`src/rtl/alu_sched_pkg.sv`:
```
// Shared types and constants for the ALU scheduler: FSM state encoding, ALU op codes and bus widths.
package alu_sched_pkg;

    localparam int WORD_W = 16;
    localparam int OPND_W = 8;

    localparam logic [1:0] OP_ADD = 2'b00;
    localparam logic [1:0] OP_SUB = 2'b01;
    localparam logic [1:0] OP_MUL = 2'b10;
    localparam logic [1:0] OP_DIV = 2'b11;

    typedef enum logic [2:0] {
        S_IDLE,
        S_CLEAR,
        S_LOAD_A,
        S_GAP,
        S_WAIT,
        S_CAP,
        S_RESP,
        S_ABORT
    } state_t;

    // Picks requester id's half out of a {word1, word0} bus.
    function automatic logic [WORD_W-1:0] sel_word(input logic [2*WORD_W-1:0] bus, input logic id);
        return id ? bus[2*WORD_W-1:WORD_W] : bus[WORD_W-1:0];
    endfunction

endpackage

```
`src/rtl/alu_sched_rr_arb2.sv`:
```
// Two-way round-robin arbiter: combinational one-hot grant, pointer moves to the
// requester that was not just served when update is pulsed.
module rr_arb2 (
    input  logic       clk,
    input  logic       rst,
    input  logic [1:0] req,
    input  logic       update,
    input  logic       last_id,
    output logic [1:0] grant
);

    logic ptr;

    always_ff @(posedge clk or posedge rst) begin
        if (rst) begin
            ptr <= 1'b0;
        end else if (update) begin
            ptr <= ~last_id;
        end
    end

    // A lone or absent request passes straight through; only a tie consults the pointer.
    always_comb begin
        grant = req;
        if (req == 2'b11) begin
            grant = ptr ? 2'b10 : 2'b01;
        end
    end

endmodule

```
`src/rtl/alu_sched.sv`:
```
// Shares one multi-cycle ALU between two requesters: arbitrates, runs clear/start/gap/operand-M
// load sequence, captures the result and returns it tagged with the id. Watchdog: ALU_SCHED_TIMEOUT_EN.
module alu_sched
    import alu_sched_pkg::*;
#(
    parameter int GAP_CYCLES = 1,
    parameter int TIMEOUT    = 64
) (
    input  logic                clk,
    input  logic                rst,
    input  logic [1:0]          req_valid,
    output logic [1:0]          req_ready,
    input  logic [3:0]          req_sel,
    input  logic [2*WORD_W-1:0] req_opa,
    input  logic [2*OPND_W-1:0] req_opb,
    output logic                rsp_valid,
    input  logic                rsp_ready,
    output logic                rsp_id,
    output logic [WORD_W-1:0]   rsp_data,
    output logic                rsp_err,
    output logic                busy,
    output logic                alu_rst,
    output logic                alu_start,
    output logic [1:0]          alu_sel,
    output logic [WORD_W-1:0]   alu_inbus,
    input  logic [WORD_W-1:0]   alu_outbus,
    input  logic                alu_finish
);

    localparam logic [7:0] GAP_LAST = 8'(GAP_CYCLES - 1);

    if (GAP_CYCLES < 1 || GAP_CYCLES > 256) begin : g_bad_gap
        $error("GAP_CYCLES must be in 1..256");
    end
    if (TIMEOUT < 1 || TIMEOUT > 256) begin : g_bad_timeout
        $error("TIMEOUT must be in 1..256");
    end

    state_t              state;
    logic [1:0]          sel_q;
    logic [WORD_W-1:0]   opa_q;
    logic [OPND_W-1:0]   opb_q;
    logic                id_q;
    logic [7:0]          gap_cnt;
    logic [WORD_W-1:0]   data_q;
    logic [1:0]          grant;
    logic                win;

    rr_arb2 u_arb (
        .clk     (clk),
        .rst     (rst),
        .req     ((state == S_IDLE) ? req_valid : 2'b00),
        .update  ((state == S_RESP) && rsp_ready),
        .last_id (id_q),
        .grant   (grant)
    );

    assign win       = grant[1];
    assign req_ready = grant;

`ifdef ALU_SCHED_TIMEOUT_EN
    logic [7:0] wd_cnt;
    logic       err_q;
    logic       wd_expire;

    assign wd_expire = (wd_cnt == 8'(TIMEOUT - 1));

    always_ff @(posedge clk or posedge rst) begin
        if (rst) begin
            wd_cnt <= '0;
            err_q  <= 1'b0;
        end else begin
            wd_cnt <= (state == S_WAIT) ? wd_cnt + 8'd1 : 8'd0;
            if (state == S_CAP) begin
                err_q <= 1'b0;
            end else if (state == S_ABORT) begin
                err_q <= 1'b1;
            end
        end
    end

    assign rsp_err = err_q;
`else
    assign rsp_err = 1'b0;
`endif

    always_ff @(posedge clk or posedge rst) begin
        if (rst) begin
            state   <= S_IDLE;
            sel_q   <= '0;
            opa_q   <= '0;
            opb_q   <= '0;
            id_q    <= 1'b0;
            gap_cnt <= '0;
            data_q  <= '0;
        end else begin
            case (state)
                S_IDLE: begin
                    if (|grant) begin
                        sel_q <= win ? req_sel[3:2] : req_sel[1:0];
                        opa_q <= sel_word(req_opa, win);
                        opb_q <= win ? req_opb[2*OPND_W-1:OPND_W] : req_opb[OPND_W-1:0];
                        id_q  <= win;
                        state <= S_CLEAR;
                    end
                end
                S_CLEAR:  state <= S_LOAD_A;
                S_LOAD_A: begin
                    gap_cnt <= '0;
                    state   <= S_GAP;
                end
                // finish is deliberately not looked at here; the ALU has not seen operand M yet.
                S_GAP: begin
                    if (gap_cnt == GAP_LAST) begin
                        state <= S_WAIT;
                    end else begin
                        gap_cnt <= gap_cnt + 8'd1;
                    end
                end
                S_WAIT: begin
                    if (alu_finish) begin
                        state <= S_CAP;
                    end
`ifdef ALU_SCHED_TIMEOUT_EN
                    else if (wd_expire) begin
                        state <= S_ABORT;
                    end
`endif
                end
                S_CAP: begin
                    data_q <= alu_outbus;
                    state  <= S_RESP;
                end
`ifdef ALU_SCHED_TIMEOUT_EN
                S_ABORT: begin
                    data_q <= '0;
                    state  <= S_RESP;
                end
`endif
                S_RESP: begin
                    if (rsp_ready) begin
                        state <= S_IDLE;
                    end
                end
                default: state <= S_IDLE;
            endcase
        end
    end

    assign rsp_valid = (state == S_RESP);
    assign rsp_id    = id_q;
    assign rsp_data  = data_q;
    assign busy      = (state != S_IDLE);
    assign alu_rst   = rst || (state == S_CLEAR) || (state == S_ABORT);
    assign alu_start = (state == S_LOAD_A);
    assign alu_sel   = sel_q;

    always_comb begin
        alu_inbus = '0;
        case (state)
            S_LOAD_A, S_GAP: alu_inbus = opa_q;
            S_WAIT:          alu_inbus = {{(WORD_W-OPND_W){1'b0}}, opb_q};
            default:         alu_inbus = '0;
        endcase
    end

endmodule

```
`config.mk`:
```
export PLATFORM = ihp-sg13g2
export DESIGN_NAME = alu_sched
export DESIGN_NICKNAME = d
export VERILOG_FILES = /design/src/rtl/alu_sched_pkg.sv /design/src/rtl/alu_sched_rr_arb2.sv /design/src/rtl/alu_sched.sv
export SDC_FILE = /design/constraint.sdc
export NUM_CORES = 1
export LEC_CHECK = 0
export ABC_AREA = 1
export BUFFER_PORTS_ARGS = -buffer_cell sg13g2_buf_2
export CAP_MARGIN = 40
export CORE_UTILIZATION = 53
export CTS_CLUSTER_DIAMETER = 80
export DETAILED_ROUTE_END_ITERATION = 7
export PLACE_DENSITY = 0.85
export SYNTH_ARGS = -nofsm -noshare
export SYNTH_HDL_FRONTEND = slang
export SYNTH_HIERARCHICAL = 1
export SYNTH_SLANG_ARGS = --single-unit
```
`constraint.sdc`:
```
create_clock -name clk -period 1.95 [get_ports clk]
set_input_delay 0 -clock clk [delete_from_list [all_inputs] [get_ports clk]]
set_output_delay 0 -clock clk [all_outputs]
set_load 0.02 [all_outputs]
```
`ihp-sg13g2_excerpts/config.mk`:
```
# From ihp-sg13g2/config.mk (excerpt)
# The design's config.mk overrides what is set with ?=.
export DONT_USE_CELLS += \
sg13g2_lgcp_1 \
sg13g2_sighold \
sg13g2_slgcp_1 \
sg13g2_dfrbp_2
export IO_PLACER_V ?= Metal2
export IO_PLACER_H ?= Metal3
export CORE_MARGIN ?= 17.5
export PLACE_DENSITY ?= 0.65
export MIN_ROUTING_LAYER    ?= Metal2
export MAX_ROUTING_LAYER    ?= Metal5
```
`ihp-sg13g2_excerpts/tech.lef`:
```
# From ihp-sg13g2/lef/sg13g2_tech.lef (excerpt)
LAYER Metal1
  TYPE ROUTING ;
  DIRECTION HORIZONTAL ;
  PITCH 0.42 ;
  WIDTH 0.16 ;
END Metal1
LAYER Metal2
  TYPE ROUTING ;
  DIRECTION VERTICAL ;
  PITCH 0.48 ;
  WIDTH 0.20 ;
END Metal2
LAYER Metal3
  TYPE ROUTING ;
  DIRECTION HORIZONTAL ;
  PITCH 0.42 ;
  WIDTH 0.20 ;
END Metal3
LAYER Metal4
  TYPE ROUTING ;
  DIRECTION VERTICAL ;
  PITCH 0.48 ;
  WIDTH 0.20 ;
END Metal4
LAYER Metal5
  TYPE ROUTING ;
  DIRECTION HORIZONTAL ;
  PITCH 0.42 ;
  WIDTH 0.20 ;
END Metal5
# From ihp-sg13g2/lef/sg13g2_stdcell.lef (excerpt)
SITE CoreSite
  CLASS CORE ;
  SIZE 0.48 BY 3.78 ;
END CoreSite
```
`ihp-sg13g2_excerpts/setRC.tcl`:
```
# From ihp-sg13g2/setRC.tcl (excerpt)
# kohm/um and pF/um, for estimates until the routed wires are extracted.
set_layer_rc -layer Metal2 -resistance 2.53519E-03 -capacitance 1.69121E-04
set_layer_rc -layer Metal3 -resistance 1.54329E-03 -capacitance 1.82832E-04
set_layer_rc -layer Metal4 -resistance 6.31424E-04 -capacitance 1.66454E-04
set_layer_rc -layer Metal5 -resistance 6.84051E-04 -capacitance 8.57431E-05
set_wire_rc -signal -resistance 2.07259E-03 -capacitance 1.73072E-04
set_wire_rc -clock -resistance 2.48603E-03 -capacitance 1.44812E-04
```
`ihp-sg13g2_excerpts/cells.lib`:
```
/* Parts of the Liberty data used for synthesis and timing (excerpt, values as in the source).
   Cells: for some kinds of gate, the type with the most instances after synthesis (run 1). It also
   covers part of the worst setup path after synthesis (run 1). Delay tables are given for some arcs
   of that path. The other tables are samples, cut to their first index points. Other cells,
   attributes and tables are omitted. */
/* ihp-sg13g2/lib/sg13g2_stdcell_typ_1p20V_25C.lib */
library (sg13g2_stdcell_typ_1p20V_25C) {
  delay_model : table_lookup;
  capacitive_load_unit (1,pf);
  leakage_power_unit : "1pW";
  time_unit : "1ns";
  voltage_unit : "1V";
  nom_temperature : 25;
  nom_voltage : 1.2;
  operating_conditions (sg13g2_stdcell_typ_1p20V_25C) {
    process : 1;
    temperature : 25;
    voltage : 1.2;
  }
  lu_table_template (TIMING_DELAY_7x7ds1) {
    variable_1 : input_net_transition;
    variable_2 : total_output_net_capacitance;
  }
  power_lut_template (passive_POWER_7x1ds1) {
    variable_1 : input_transition_time;
  }
  cell (sg13g2_buf_8) {
    area : 23.5872;
    pin (X) {
      direction : "output";
      function : "A";
      max_capacitance : 2.4;
      timing () {
        related_pin : "A";
        timing_sense : positive_unate;
        timing_type : combinational;
        cell_rise (TIMING_DELAY_7x7ds1) {
          index_1 ("0.0186, 0.0966, 0.174, 0.3294, 0.6408, 1.263, 2.5074");
          index_2 ("0.001, 0.1872, 0.312, 0.5184, 0.864, 1.44, 2.4");
          values ( \
            "0.0558704, 0.128711, 0.172578, 0.244419, 0.365035, 0.565099, 0.898737", \
            "0.0936785, 0.167695, 0.211413, 0.283443, 0.403843, 0.604508, 0.938082", \
            "0.118276, 0.194256, 0.23788, 0.309986, 0.430223, 0.630608, 0.964049", \
            "0.153844, 0.234287, 0.277558, 0.348997, 0.468887, 0.668695, 1.00243", \
            "0.202884, 0.292883, 0.335451, 0.406911, 0.526009, 0.725633, 1.05896", \
            "0.269509, 0.377137, 0.419155, 0.489546, 0.608051, 0.806617, 1.13888", \
            "0.359444, 0.487487, 0.536873, 0.606497, 0.725066, 0.923544, 1.25452" \
          );
        }
      }
    }
    pin (A) {
      direction : "input";
      capacitance : 0.00856578;
    }
  }
  cell (sg13g2_dfrbpq_1) {
    area : 48.9888;
    cell_leakage_power : 510.516;
    pin (Q) {
      direction : "output";
      function : "IQ";
      max_capacitance : 0.3;
    }
    pin (CLK) {
      direction : "input";
      capacitance : 0.00276968;
      internal_power () {
        rise_power (passive_POWER_7x1ds1) {
          index_1 ("0.0186, 0.0966");
          values ( \
            "0.0110468, 0.0106605" \
          );
        }
      }
    }
    pin (D) {
      direction : "input";
      capacitance : 0.00141962;
    }
    pin (RESET_B) {
      direction : "input";
      capacitance : 0.00508666;
    }
    ff (IQ,IQN) {
      clear : "RESET_B'";
      clocked_on : "CLK";
      next_state : "D";
    }
  }
  cell (sg13g2_nand2_1) {
    area : 7.2576;
    cell_leakage_power : 81.2456;
    pin (Y) {
      direction : "output";
      function : "!(A*B)";
      max_capacitance : 0.3;
    }
    pin (A) {
      direction : "input";
      capacitance : 0.00288593;
    }
    pin (B) {
      direction : "input";
      capacitance : 0.00297812;
    }
  }
  cell (sg13g2_nor2_1) {
    area : 7.2576;
    cell_leakage_power : 82.9235;
    pin (Y) {
      direction : "output";
      function : "!(A+B)";
      max_capacitance : 0.3;
    }
    pin (A) {
      direction : "input";
      capacitance : 0.00304068;
    }
    pin (B) {
      direction : "input";
      capacitance : 0.00291906;
    }
  }
  cell (sg13g2_nor2_2) {
    area : 10.8864;
    pin (Y) {
      direction : "output";
      function : "!(A+B)";
      max_capacitance : 0.3;
      timing () {
        related_pin : "A";
        timing_sense : negative_unate;
        timing_type : combinational;
        cell_rise (TIMING_DELAY_7x7ds1) {
          index_1 ("0.0186, 0.0966, 0.174, 0.3294, 0.6408, 1.263, 2.5074");
          index_2 ("0.001, 0.0234, 0.039, 0.0648, 0.108, 0.18, 0.3");
          values ( \
            "0.0393946, 0.106203, 0.15156, 0.226241, 0.351065, 0.55913, 0.905332", \
            "0.0627281, 0.136898, 0.183051, 0.258155, 0.383367, 0.591488, 0.938075", \
            "0.0745904, 0.16073, 0.209575, 0.286174, 0.411712, 0.620061, 0.966714", \
            "0.0886413, 0.198483, 0.254663, 0.338018, 0.468399, 0.678387, 1.02547", \
            "0.103554, 0.253653, 0.325128, 0.424193, 0.570256, 0.792368, 1.14477", \
            "0.12346, 0.326083, 0.422011, 0.551189, 0.728166, 0.984079, 1.36435", \
            "0.151259, 0.4223, 0.551574, 0.725507, 0.961217, 1.27751, 1.72753" \
          );
        }
      }
    }
    pin (A) {
      direction : "input";
      capacitance : 0.00580332;
    }
    pin (B) {
      direction : "input";
      capacitance : 0.00560432;
    }
  }
  cell (sg13g2_o21ai_1) {
    area : 9.072;
    cell_leakage_power : 126.64;
    pin (Y) {
      direction : "output";
      function : "!((A1+A2)*B1)";
      max_capacitance : 0.3;
    }
    pin (A1) {
      direction : "input";
      capacitance : 0.00337155;
    }
    pin (A2) {
      direction : "input";
      capacitance : 0.0033406;
    }
    pin (B1) {
      direction : "input";
      capacitance : 0.00320963;
    }
  }
}
```
### After elaboration in Yosys (flattened, before gate mapping)

Cells that the tools add are included.

* bits in read-only memories: 0
* bits of input ports: 74
* bits in latches: 0
* output and inout port bits: 42
* word-level logic and storage cells: 49
* bits in writable memories: 0
* bits in registers: 55
* memories kept: 0

* mux-type cells: 14
* shift-type cells: 0
* magnitude comparators: 0
* $mul: 0
* reductions and logical operators: 12
* divide/modulo/power cells: 0
* equal/unequal tests: 13
* $add $sub $neg: 1
* bitwise logic cells: 1

Operators with widths (count)
* case mux 16 bit (2 select lines): 1
* case mux 3 bit (7 select lines): 1
* two-way mux 16 bit: 1
* two-way mux 8 bit: 2
* case mux 8 bit (2 select lines): 1
* equality test 3 bit, second input constant: 4
* two-way mux 3 bit: 4
* adder 8 x 1 -> 8 bit, second input constant: 1
* logical NOT 8 bit: 1
* two-way mux 2 bit: 4
* equality test 3 x 2 -> 1 bit, second input constant: 2
* != test 2 bit, second input constant: 3
* != test 2 x 1 -> 1 bit, second input constant: 2
* AND reduction 2 bit: 2
* AND reduction 4 bit: 1
* OR reduction 2 bit: 2
* equality test 3 x 1 -> 1 bit, second input constant: 1
* logical NOT 3 bit: 1
* nonzero test 3 bit: 1
* equality test 2 bit, second input constant: 1
* logical OR 1 bit: 2
* nonzero test 2 bit: 1
* logical AND 1 bit: 1
* inverter 1 bit: 1

### Logic depth before layout (Yosys ltp)

Gate-level depths: netlist (run 1).

* depth after elaboration: 7
* gate-level depth with buffers: 11
* mapped depth without buffers: 11

### Modules after synthesis

Netlist (run 1), hierarchy kept.

Modules (own cells, without submodules)
* alu_sched: seq. area each 2645.4 um^2, times used 1, area an instance 5147.5 um^2, cells each 325
* rr_arb2: seq. area each 49.0 um^2, times used 1, area an instance 130.6 um^2, cells each 12

### Worst setup path after synthesis (run 1)

OpenSTA, ideal clock, no wires.

* kind: reg-to-reg
* start: register state[2]
* end: register sel_q[0], in the netlist alu_sel[0]
* data required time: 1827 ps
* buffers on the path: 2
* arrival time: 1244 ps
* stages on the path, launching flop included: 12
* library setup time: 123 ps
* period minus slack after synthesis: 1367 ps
* setup slack: 583 ps
* cells stage by stage: dfrbpq_1 > nor2_2 > nand2_2 > nor2b_1 > inv_1 > a21oi_1 > nor2_1 > nor2_2 > buf_8 > buf_8 > nor2_1 > a21oi_1

* word-level cells in the longest chain between the ends: 6
* elaborated cells on any way between the ends: 7
* classes of those cells: eq/ne (1); mux (3); reduce/logical (3)

Ends and longest elaborated chain
* start: declaration: line alu_sched.sv:39 `state_t state;`
* start signal: assignment: line alu_sched.sv:89 `state <= S_IDLE;`
* start signal: assignment: line alu_sched.sv:104 `state <= S_CLEAR;`
* start signal: assignment: line alu_sched.sv:107 `S_CLEAR: state <= S_LOAD_A;`
* logical NOT 3 bit (*): line alu_sched.sv:52 `.req ((state == S_IDLE) ? req_valid : 2'b00),`
* two-way mux 2 bit (*): line alu_sched.sv:52
* equality test 2 bit: line alu_sched_rr_arb2.sv:25 `if (req == 2'b11) begin`
* two-way mux 2 bit (*): line alu_sched_rr_arb2.sv:25
* via req_ready[0]: line alu_sched.sv:12 `output logic [1:0] req_ready,`
* OR reduction 2 bit (*): line alu_sched.sv:99 `if (|grant) begin`
* AND reduction 2 bit (no source line) (*)
* end signal: assignment: line alu_sched.sv:100 `sel_q <= win ? req_sel[3:2] : req_sel[1:0];`
* end: declaration: line alu_sched.sv:40 `logic [1:0] sel_q;`

The timed path passes the listed nets; every way through them passes the cells marked *.
A chain may end at the register's enable or synchronous reset.

### Final worst setup path (run 1)

* start: register state[2]
* end: register opa_q[8]

* word-level cells in the longest chain between the ends: 6
* elaborated cells on any way between the ends: 7
* classes of those cells: eq/ne (1); mux (3); reduce/logical (3)

Ends and longest elaborated chain
* logical NOT 3 bit (*): line alu_sched.sv:52, alu_sched.sv:97
* two-way mux 2 bit: line alu_sched.sv:52
* equality test 2 bit: line alu_sched_rr_arb2.sv:25
* two-way mux 2 bit: line alu_sched_rr_arb2.sv:25
* OR reduction 2 bit: line alu_sched.sv:99
* AND reduction 2 bit (no source line)
* end signal: assignment: line alu_sched.sv:101 `opa_q <= sel_word(req_opa, win);`
* end: declaration: line alu_sched.sv:41 `logic [WORD_W-1:0] opa_q;`

Every way passes the cells marked *; elsewhere a longest branch is shown, timed or not.

### Use of the excerpt's cells after synthesis (run 1)

Instances and area
* dfrbpq_1: count 55, area of all instances 2694.4 um^2
* o21ai_1: count 41, area of all instances 372.0 um^2
* nor2_1: count 39, area of all instances 283.0 um^2
* nand2_1: count 35, area of all instances 254.0 um^2
* buf_8: count 7, area of all instances 165.1 um^2
* nor2_2: count 5, area of all instances 54.4 um^2
* other types (14): count 155, area of all instances 1455.1 um^2
* all cells: count 337, area of all instances 5278.1 um^2

### Cell delays on the worst setup path before layout (run 1)

OpenSTA, ideal clock, no wires.

* kind: reg-to-reg
* clock arrival at the launching flip-flop: 0.0000 ns

Arcs
* dfrbpq_1: arc CLK->Q, transitions rise->fall, input slew 0.0000 ns, load capacitance 0.0262 pF, cell delay 0.2064 ns
* nor2_2: arc A->Y, transitions fall->rise, input slew 0.0870 ns, load capacitance 0.0086 pF, cell delay 0.0847 ns
* nand2_2: arc A->Y, transitions rise->fall, input slew 0.0592 ns, load capacitance 0.0403 pF, cell delay 0.1342 ns
* nor2b_1: arc A->Y, transitions fall->rise, input slew 0.1311 ns, load capacitance 0.0091 pF, cell delay 0.1196 ns
* inv_1: arc A->Y, transitions rise->fall, input slew 0.1094 ns, load capacitance 0.0028 pF, cell delay 0.0481 ns
* a21oi_1: arc B1->Y, transitions fall->rise, input slew 0.0322 ns, load capacitance 0.0230 pF, cell delay 0.1816 ns
* nor2_1: arc B->Y, transitions rise->fall, input slew 0.2146 ns, load capacitance 0.0143 pF, cell delay 0.1230 ns
* nor2_2: arc A->Y, transitions fall->rise, input slew 0.0880 ns, load capacitance 0.0087 pF, cell delay 0.0854 ns
* buf_8: arc A->X, transitions rise->rise, input slew 0.0724 ns, load capacitance 0.0495 pF, cell delay 0.1011 ns
* buf_8: arc A->X, transitions rise->rise, input slew 0.0399 ns, load capacitance 0.0299 pF, cell delay 0.0776 ns
* nor2_1: arc B->Y, transitions rise->fall, input slew 0.0293 ns, load capacitance 0.0028 pF, cell delay 0.0293 ns
* a21oi_1: arc B1->Y, transitions fall->rise, input slew 0.0360 ns, load capacitance 0.0014 pF, cell delay 0.0528 ns

* arrival time: 1.2438 ns
* data required time: 1.8272 ns
* setup slack: 0.5834 ns

==> metrics.md, run 1 <==
| Metric | Value |
|---|---|
| Status | completed |
| CTS tree | done |
| HPWL Detailed | 9140 µm |
| Clk buf depth | 2 |
| Fin crit period | 1.58 ns |
| Buf+Inv Stages, Crit Path | 3 |
| Die H | 135 µm |
| Worst-Margin Slew | 0.399 ns |
| Inserted Clock Buffers | 9 |
| Max-fanout violation count | 0 |
| Die width | 135 µm |
| Final setup viols | 0 |
| Metal3 usage | 12.6% |
| Antenna Cells | 0 |
| Cell area after synthesis | 5280 µm² |
| Routability cong. | roughly 0.57 |
| #FFs+latches synth | 55 |
| Setup Buffers After CTS | 0 |
| Setup tns final | 0 ns |
| Metal4 usage | 0% |
| CP Data Arrival Time | 1.68 ns |
| Largest net degree at the start of global routing | 9 |
| Largest delay share family, worst path | simple AND/OR/NAND/NOR gates |
| Max Cap Viol | 0 |
| Critical-path maximum fanout | 8 |
| FF-to-FF path depth | 11 |
| Slowest cell delay on critical path | 0.25 ns |
| Post-CTS Resized | 0 |
| First-pass GRT wire length | 18,400 µm |
| Via Count | 2,742 |
| Clock Latency Late Sink | 0.23 ns |
| Gr usage total | 9.15% |
| Via/cell ratio | 5.39 |
| Peak VDD IR | between 4 and 5 mV |
| Top-count cell post-synth | dfrbpq_1 |
| Fraction of layout cells with a size suffix above 1 | 27.3% |
| CTS Hold Bufs | 32 |
| DIE AREA | approximately 18,000 µm² |
| Hold Crit Depth | 3 |
| GR peak layer | Metal2 |
| Fin. max-slew vios | 0 |
| # IOs | around 120 |
| CP max stage cell | dfrbpq_1 |
| Drt pass-1 iters | 4 |
| Synth unique cells | 20 |
| Largest area contributor in the synthesized netlist | dfrbpq_1 |
| # rows | 26 |
| Final period util | 80.9% |
| Area growth syn-to-layout | 32.2% |
| Critical Path RT | 2.05 ns |
| Post-Syn Nets | 411 |
| Vias in the first global route | 2,846 |
| GRT Residual Overflow | 0 |
| Ys flop type | dfrbpq_1 |
| Iteration-0 DRC Markers | 207 |
| Clk_skew | 0.00685 ns |
| Worst Hold Class | in -> reg |
| Initial Util | 54.1% |
| Synth top cells by count | dfrbpq_1, o21ai_1, nor2_1 |
| CP Cell Sequence | nor2_2, nand2_2, nor2b_1, inv_1, a21oi_1, nor2_1, nor2_2, buf_1, buf_1, nor2_1, a21oi_1 |
| Slack of the worst reg-to-reg path | 0.37 ns |
| CTS root buffer | buf_4 |
| Syn. warnings | 4 |
| Sequential share of the synthesized area | 51.0% |
| CP startpoint kind | flip-flop |
| DR WL/cell | 23.3 µm |
| Rel. slew slack | 84.1% |
| Worst-path clk slew | approximately 0.05 ns |
| WHS | 0.0118 ns |
| Nets@finish | just under 600 |
| Clock sink count | 55 |
| Initial antenna violation count | 0 |
| Levels on crit path | 11 |
| Pwr dens | 625 nW/µm² |
| Tap Count | 0 |
| IO Port Bufs | 114 |
| DRC viols | 0 |
| Metal2 usage | 25.6% |
| Worst Setup End Kind | flip-flop |
| Hold Fails Final Rpt | 0 |
| Main area contributors after synthesis | dfrbpq_1, o21ai_1, mux2_1, nor2_1, a21oi_1 |
| Crit Path Class | reg -> reg |
| Fin util | a little under three quarters |
| RSZ-0062 raised after global routing | no |
| H-tree Lvls | 3 |
| Post-synth top area share | 51.0% |
| Post-route ant nets | 0 |
| Fmax | 0.634 GHz |
| Synth Area per Inst | between 15 and 20 µm² |
| Routed WL | 11,900 µm |
| Core box area | 9770 µm² |
| Static Leak | around 220 nW |
| Synth Instances | roughly 340 |
==> worst paths after layout <==
check,start,endpoint
max in group asynchronous,rst,rsp_data[1]
setup / recovery,state[2],opa_q[8]
hold / removal,req_opb[10],opb_q[2]
hold reg to reg,opa_q[9],opa_q[9]
setup reg to reg,state[2],opa_q[8]
min in group asynchronous,rst,u_arb/ptr
==> sequential cells by signal, indices dropped and copies added, names as in the netlist <==
signal     cells
opb_q          8
state          3
alu_sel        2
rsp_data      16
opa_q         16
gap_cnt        8
rsp_id         1
u_arb/ptr      1
==> cells in the final DEF, fill, tap and decap left out <==
| master | count |
|---|---|
| inv_1 | 30 |
| inv_4 | 2 |
| nand2_1 | 35 |
| nor3_1 | 5 |
| nand3_1 | 14 |
| nand2b_1 | 27 |
| mux2_1 | 16 |
| buf_2 | 114 |
| nand2_2 | 5 |
| buf_1 | 30 |
| buf_4 | 9 |
| nor2_1 | 39 |
| tielo | 1 |
| dlygate4sd3_1 | 34 |
| a21oi_2 | 1 |
| a21oi_1 | 31 |
| inv_2 | 3 |
| nor2b_1 | 12 |
| nor2_2 | 5 |
| o21ai_1 | 41 |
| dfrbpq_1 | 55 |
==> kinds of logic (layout without fill, tap and decap cells) <==
family,after synthesis,after routing,synth area share (%)
other,1,1,0.138
and+or+nand+nor,142,142,22.2
buffers and inverters,50,222,8.46
AOI/OAI and AO/OA,73,73,12.7
DFF,55,55,51.0
muxes,16,16,5.50
==> metal layers <==
layer	routed length [µm]	up-vias
Metal5	0	-
Metal4	420	0
Metal3	4500	60
Metal2	6950	1214
Metal1	-	1468
==> power breakdown <==
part | internal, mW | total (mW) | switching, mW
clock network | 0.172 | 0.399 | 0.227
logic | 0.681 | 1.61 | 0.928
registers | 2.17 | 2.35 | 0.184
==> metrics by stage <==
stage | power, mW | instances | instance area [µm²] | worst slack (ns)
after floorplan | 3.40 | 337 | 5280 | 0.583
after global placement | 3.88 | 465 | 6290 | 0.486
after detailed placement | 3.93 | 465 | 6290 | 0.409
after CTS | 4.37 | 507 | 6940 | 0.380
after global routing | 4.62 | 509 | 6980 | 0.199
final | 4.36 | 509 | 6980 | 0.373
==> worst reg2reg max path: stages, from the launching register on <==
cell and delay, ns:
dfrbpq_1 0.25, nor2_2 0.10, nand2_2 0.11, nor2b_1 0.12
inv_1 0.05, a21oi_1 0.09, nor2_1 0.10, nor2_2 0.16
buf_1 0.18, buf_1 0.18, nor2_1 0.06, a21oi_1 0.06
==> area by class of cell <==
cell class	count	area, µm²
sequential	55	2690
timing repair buffer	178	1810
inverter	34	201
multi-input combinational	231	2130
tie	1	7.26
clock buffer	9	131
fill	470	2790
clock inverter	1	5.44
(Power assumes the default switching activity.)
==> run 2, diff against run 1 <==
--- a/config.mk
+++ b/config.mk
@@ -8,10 +8,10 @@
 export ABC_AREA = 1
 export BUFFER_PORTS_ARGS = -buffer_cell sg13g2_buf_2
 export CAP_MARGIN = 40
-export CORE_UTILIZATION = 53
+export CORE_UTILIZATION = 51
 export CTS_CLUSTER_DIAMETER = 80
 export DETAILED_ROUTE_END_ITERATION = 7
-export PLACE_DENSITY = 0.85
+export PLACE_DENSITY = 0.82
 export SYNTH_ARGS = -nofsm -noshare
 export SYNTH_HDL_FRONTEND = slang
 export SYNTH_HIERARCHICAL = 1
==> constraint.sdc (replaced) <==
create_clock -name clk -period 1.6 [get_ports clk]
set_input_delay 0 -clock clk [delete_from_list [all_inputs] [get_ports clk]]
set_output_delay 0 -clock clk [all_outputs]
set_load 0.02 [all_outputs]
==> metrics.md, run 2 (same netlist as run 1, synthesis figures left out) <==
| Metric | Value |
|---|---|
| Critical-path maximum fanout | 8 (unchanged) |
| IO Port Bufs | 114 (unchanged) |
| Die width | 137 µm (was 135 µm) |
| Worst-Margin Slew | 0.249 ns (was 0.399 ns) |
| Static Leak | 232 nW (was 224 nW) |
| Antenna Cells | 0 (unchanged) |
| H-tree Lvls | 3 (unchanged) |
| # IOs | 116 (unchanged) |
| Inserted Clock Buffers | 9 (unchanged) |
| GRT Residual Overflow | 0 (unchanged) |
| Nets@finish | 591 (was 584) |
| Tap Count | 0 (unchanged) |
| CTS root buffer | buf_4 (unchanged) |
| Iteration-0 DRC Markers | 124 (was 207) |
| DRC viols | 0 (unchanged) |
| Die H | 137 µm (was 135 µm) |
| Drt pass-1 iters | 4 (unchanged) |
| CP startpoint kind | flip-flop (unchanged) |
| Multi-input logic area | 2130 µm² (about the same) |
| Storage element area | 2690 µm² (unchanged) |
| CP Data Arrival Time | 1.57 ns (was 1.68 ns) |
| WHS | 0.00713 ns (was 0.0118 ns) |
| Area growth syn-to-layout | 33.8% (was 32.2%) |
| Tot Pwr | 5.42 mW (was 4.36 mW) |
| Post-route ant nets | 0 (unchanged) |
| Fin. max-slew vios | 0 (unchanged) |
| Initial Util | 53.0% (was 54.1%) |
| Max Cap Viol | 0 (unchanged) |
| DIE AREA | 18,700 µm² (was 18,200 µm²) |
| Buf+Inv Stages, Crit Path | 3 (unchanged) |
| Dpl cells | 469 (was 465) |
| Largest delay share family, worst path | simple AND/OR/NAND/NOR gates (unchanged) |
| Gr usage total | 8.67% (was 9.15%) |
| Most common cell after layout, fill and taps aside | buf_2 (unchanged) |
| CTS tree | done (unchanged) |
| Setup tns final | 0 ns (unchanged) |
| Max-fanout violation count | 0 (unchanged) |
| Crit Path Class | reg -> reg (unchanged) |
| # rows | 26 (unchanged) |
| Worst Hold Class | in -> reg (unchanged) |
| Routed WL | 11,900 µm (about the same) |
| Pwr dens | 767 nW/µm² (was 625 nW/µm²) |
| Vias in the first global route | 2,882 (was 2,846) |
| Status | completed (unchanged) |
| Initial antenna violation count | 0 (unchanged) |
| Via/cell ratio | 5.30 (was 5.39) |
| HPWL Detailed | 9230 µm (was 9140 µm) |
| Worst Setup End Kind | flip-flop (unchanged) |
| Fraction of layout cells with a size suffix above 1 | 28.3% (was 27.3%) |
| Final setup viols | 0 (unchanged) |
| First-pass GRT wire length | 18,100 µm (was 18,400 µm) |
| Clk_skew | 0.00443 ns (was 0.00685 ns) |
| Fmax | 0.682 GHz (was 0.634 GHz) |
| Fin crit period | 1.47 ns (was 1.58 ns) |
| Largest net degree at the start of global routing | 9 (unchanged) |
| Fin cells | 516 (was 509) |
| Final period util | 91.6% (was 80.9%) |
| CP max stage cell | dfrbpq_1 (unchanged) |
| Routability cong. | 0.580 (was 0.573) |
| Worst-path clk slew | 0.05 ns (about the same) |
| Commonest cells after routing, fill and taps aside | buf_2, dfrbpq_1, o21ai_1 (unchanged) |
| Clk buf depth | 2 (unchanged) |
| Fillers | 479 (was 470) |
| Peak VDD IR | 10.9 mV (was 4.29 mV) |
| Clock sink count | 55 (unchanged) |
| Clock Latency Late Sink | 0.23 ns (about the same) |
| Slowest cell delay on critical path | 0.24 ns (was 0.25 ns) |
| CP Cell Sequence | nor2_2, nand2_2, nor2b_1, inv_1, a21oi_2, nor2_1, nor2_2, buf_8, buf_1, nor2_1, a21oi_1 (was nor2_2, nand2_2, nor2b_1, inv_1, a21oi_1, nor2_1, nor2_2, buf_1, buf_1, nor2_1, a21oi_1) |
| Critical Path RT | 1.70 ns (was 2.05 ns) |
| Hold Fails Final Rpt | 0 (unchanged) |
| Via Count | 2,735 (was 2,742) |
| Rel. slew slack | 90.1% (was 84.1%) |
| DR WL/cell | 23.0 µm (was 23.3 µm) |
| Core box area | 9950 µm² (was 9770 µm²) |
run 2: cell count changes in the layout (fill, tap and decap cells not counted), sizes merged:
cell / previous run / this run
buf: 153 / 164
dlygate4sd3: 34 / 30
run 2: worst paths after layout:
check,from,endpoint,slack (ns),depth (start not counted)
min in group asynchronous,rst,u_arb/ptr,0.35,3
max in group asynchronous,rst,rsp_data[5],0.65,5
worst min-delay path,req_opb[10],opb_q[2],0.007,3
worst max register to register,state[2],opa_q[10],0.13,11
worst max-delay path,state[2],opa_q[10],0.13,11
worst min register to register,opa_q[11],opa_q[11],0.31,2
run 2: tightest hold or removal path: cells and delay by family:
family / cells / cell delay, ns
buffers and inverters: 1 / 0.06
AOI/OAI and AO/OA: 2 / 0.15
run 2: where the power goes:
group | internal (mW) | switching (mW) | total, mW
Sequential | 2.64 | 0.218 | 2.86
Clock | 0.209 | 0.273 | 0.482
Combinational | 0.899 | 1.18 | 2.08
Total | 3.75 | 1.67 | 5.42
run 2: area by class of cell:
class	instances	share of cell area (%)
sequential	55	38.1
multi-input combinational	231	30.2
timing repair buffer	185	26.8
inverter	34	2.85
clock buffer	9	1.85
tie	1	0.103
clock inverter	1	0.0771
run 2: routing by layer:
metal / wire (µm) / up-vias / GRT usage (%)
Metal3: 5410 / 47 / 14.1
Metal2: 6130 / 1197 / 21.4
Metal5: 4 / - / 0
Metal1: - / 1489 / -
Metal4: 325 / 2 / 0
run 2: through the flow:
stage | util (%) | area [µm²] | setup WS, ns
after detailed placement | 64.1 | 6380 | 0.0999
after global routing | 71.0 | 7060 | -0.0310
final | 71.0 | 7060 | 0.134
after global placement | 64.1 | 6380 | 0.220
after floorplan | - | 5280 | 0.233
after CTS | 70.1 | 6980 | 0.0876
run 2: repair_timing:
action                                  CTS  global route
hold buffers                             28             2
resized for setup                         0             1
endpoints found under the setup margin    0            20
hold endpoints to repair                 28             2
setup buffers                             0             7
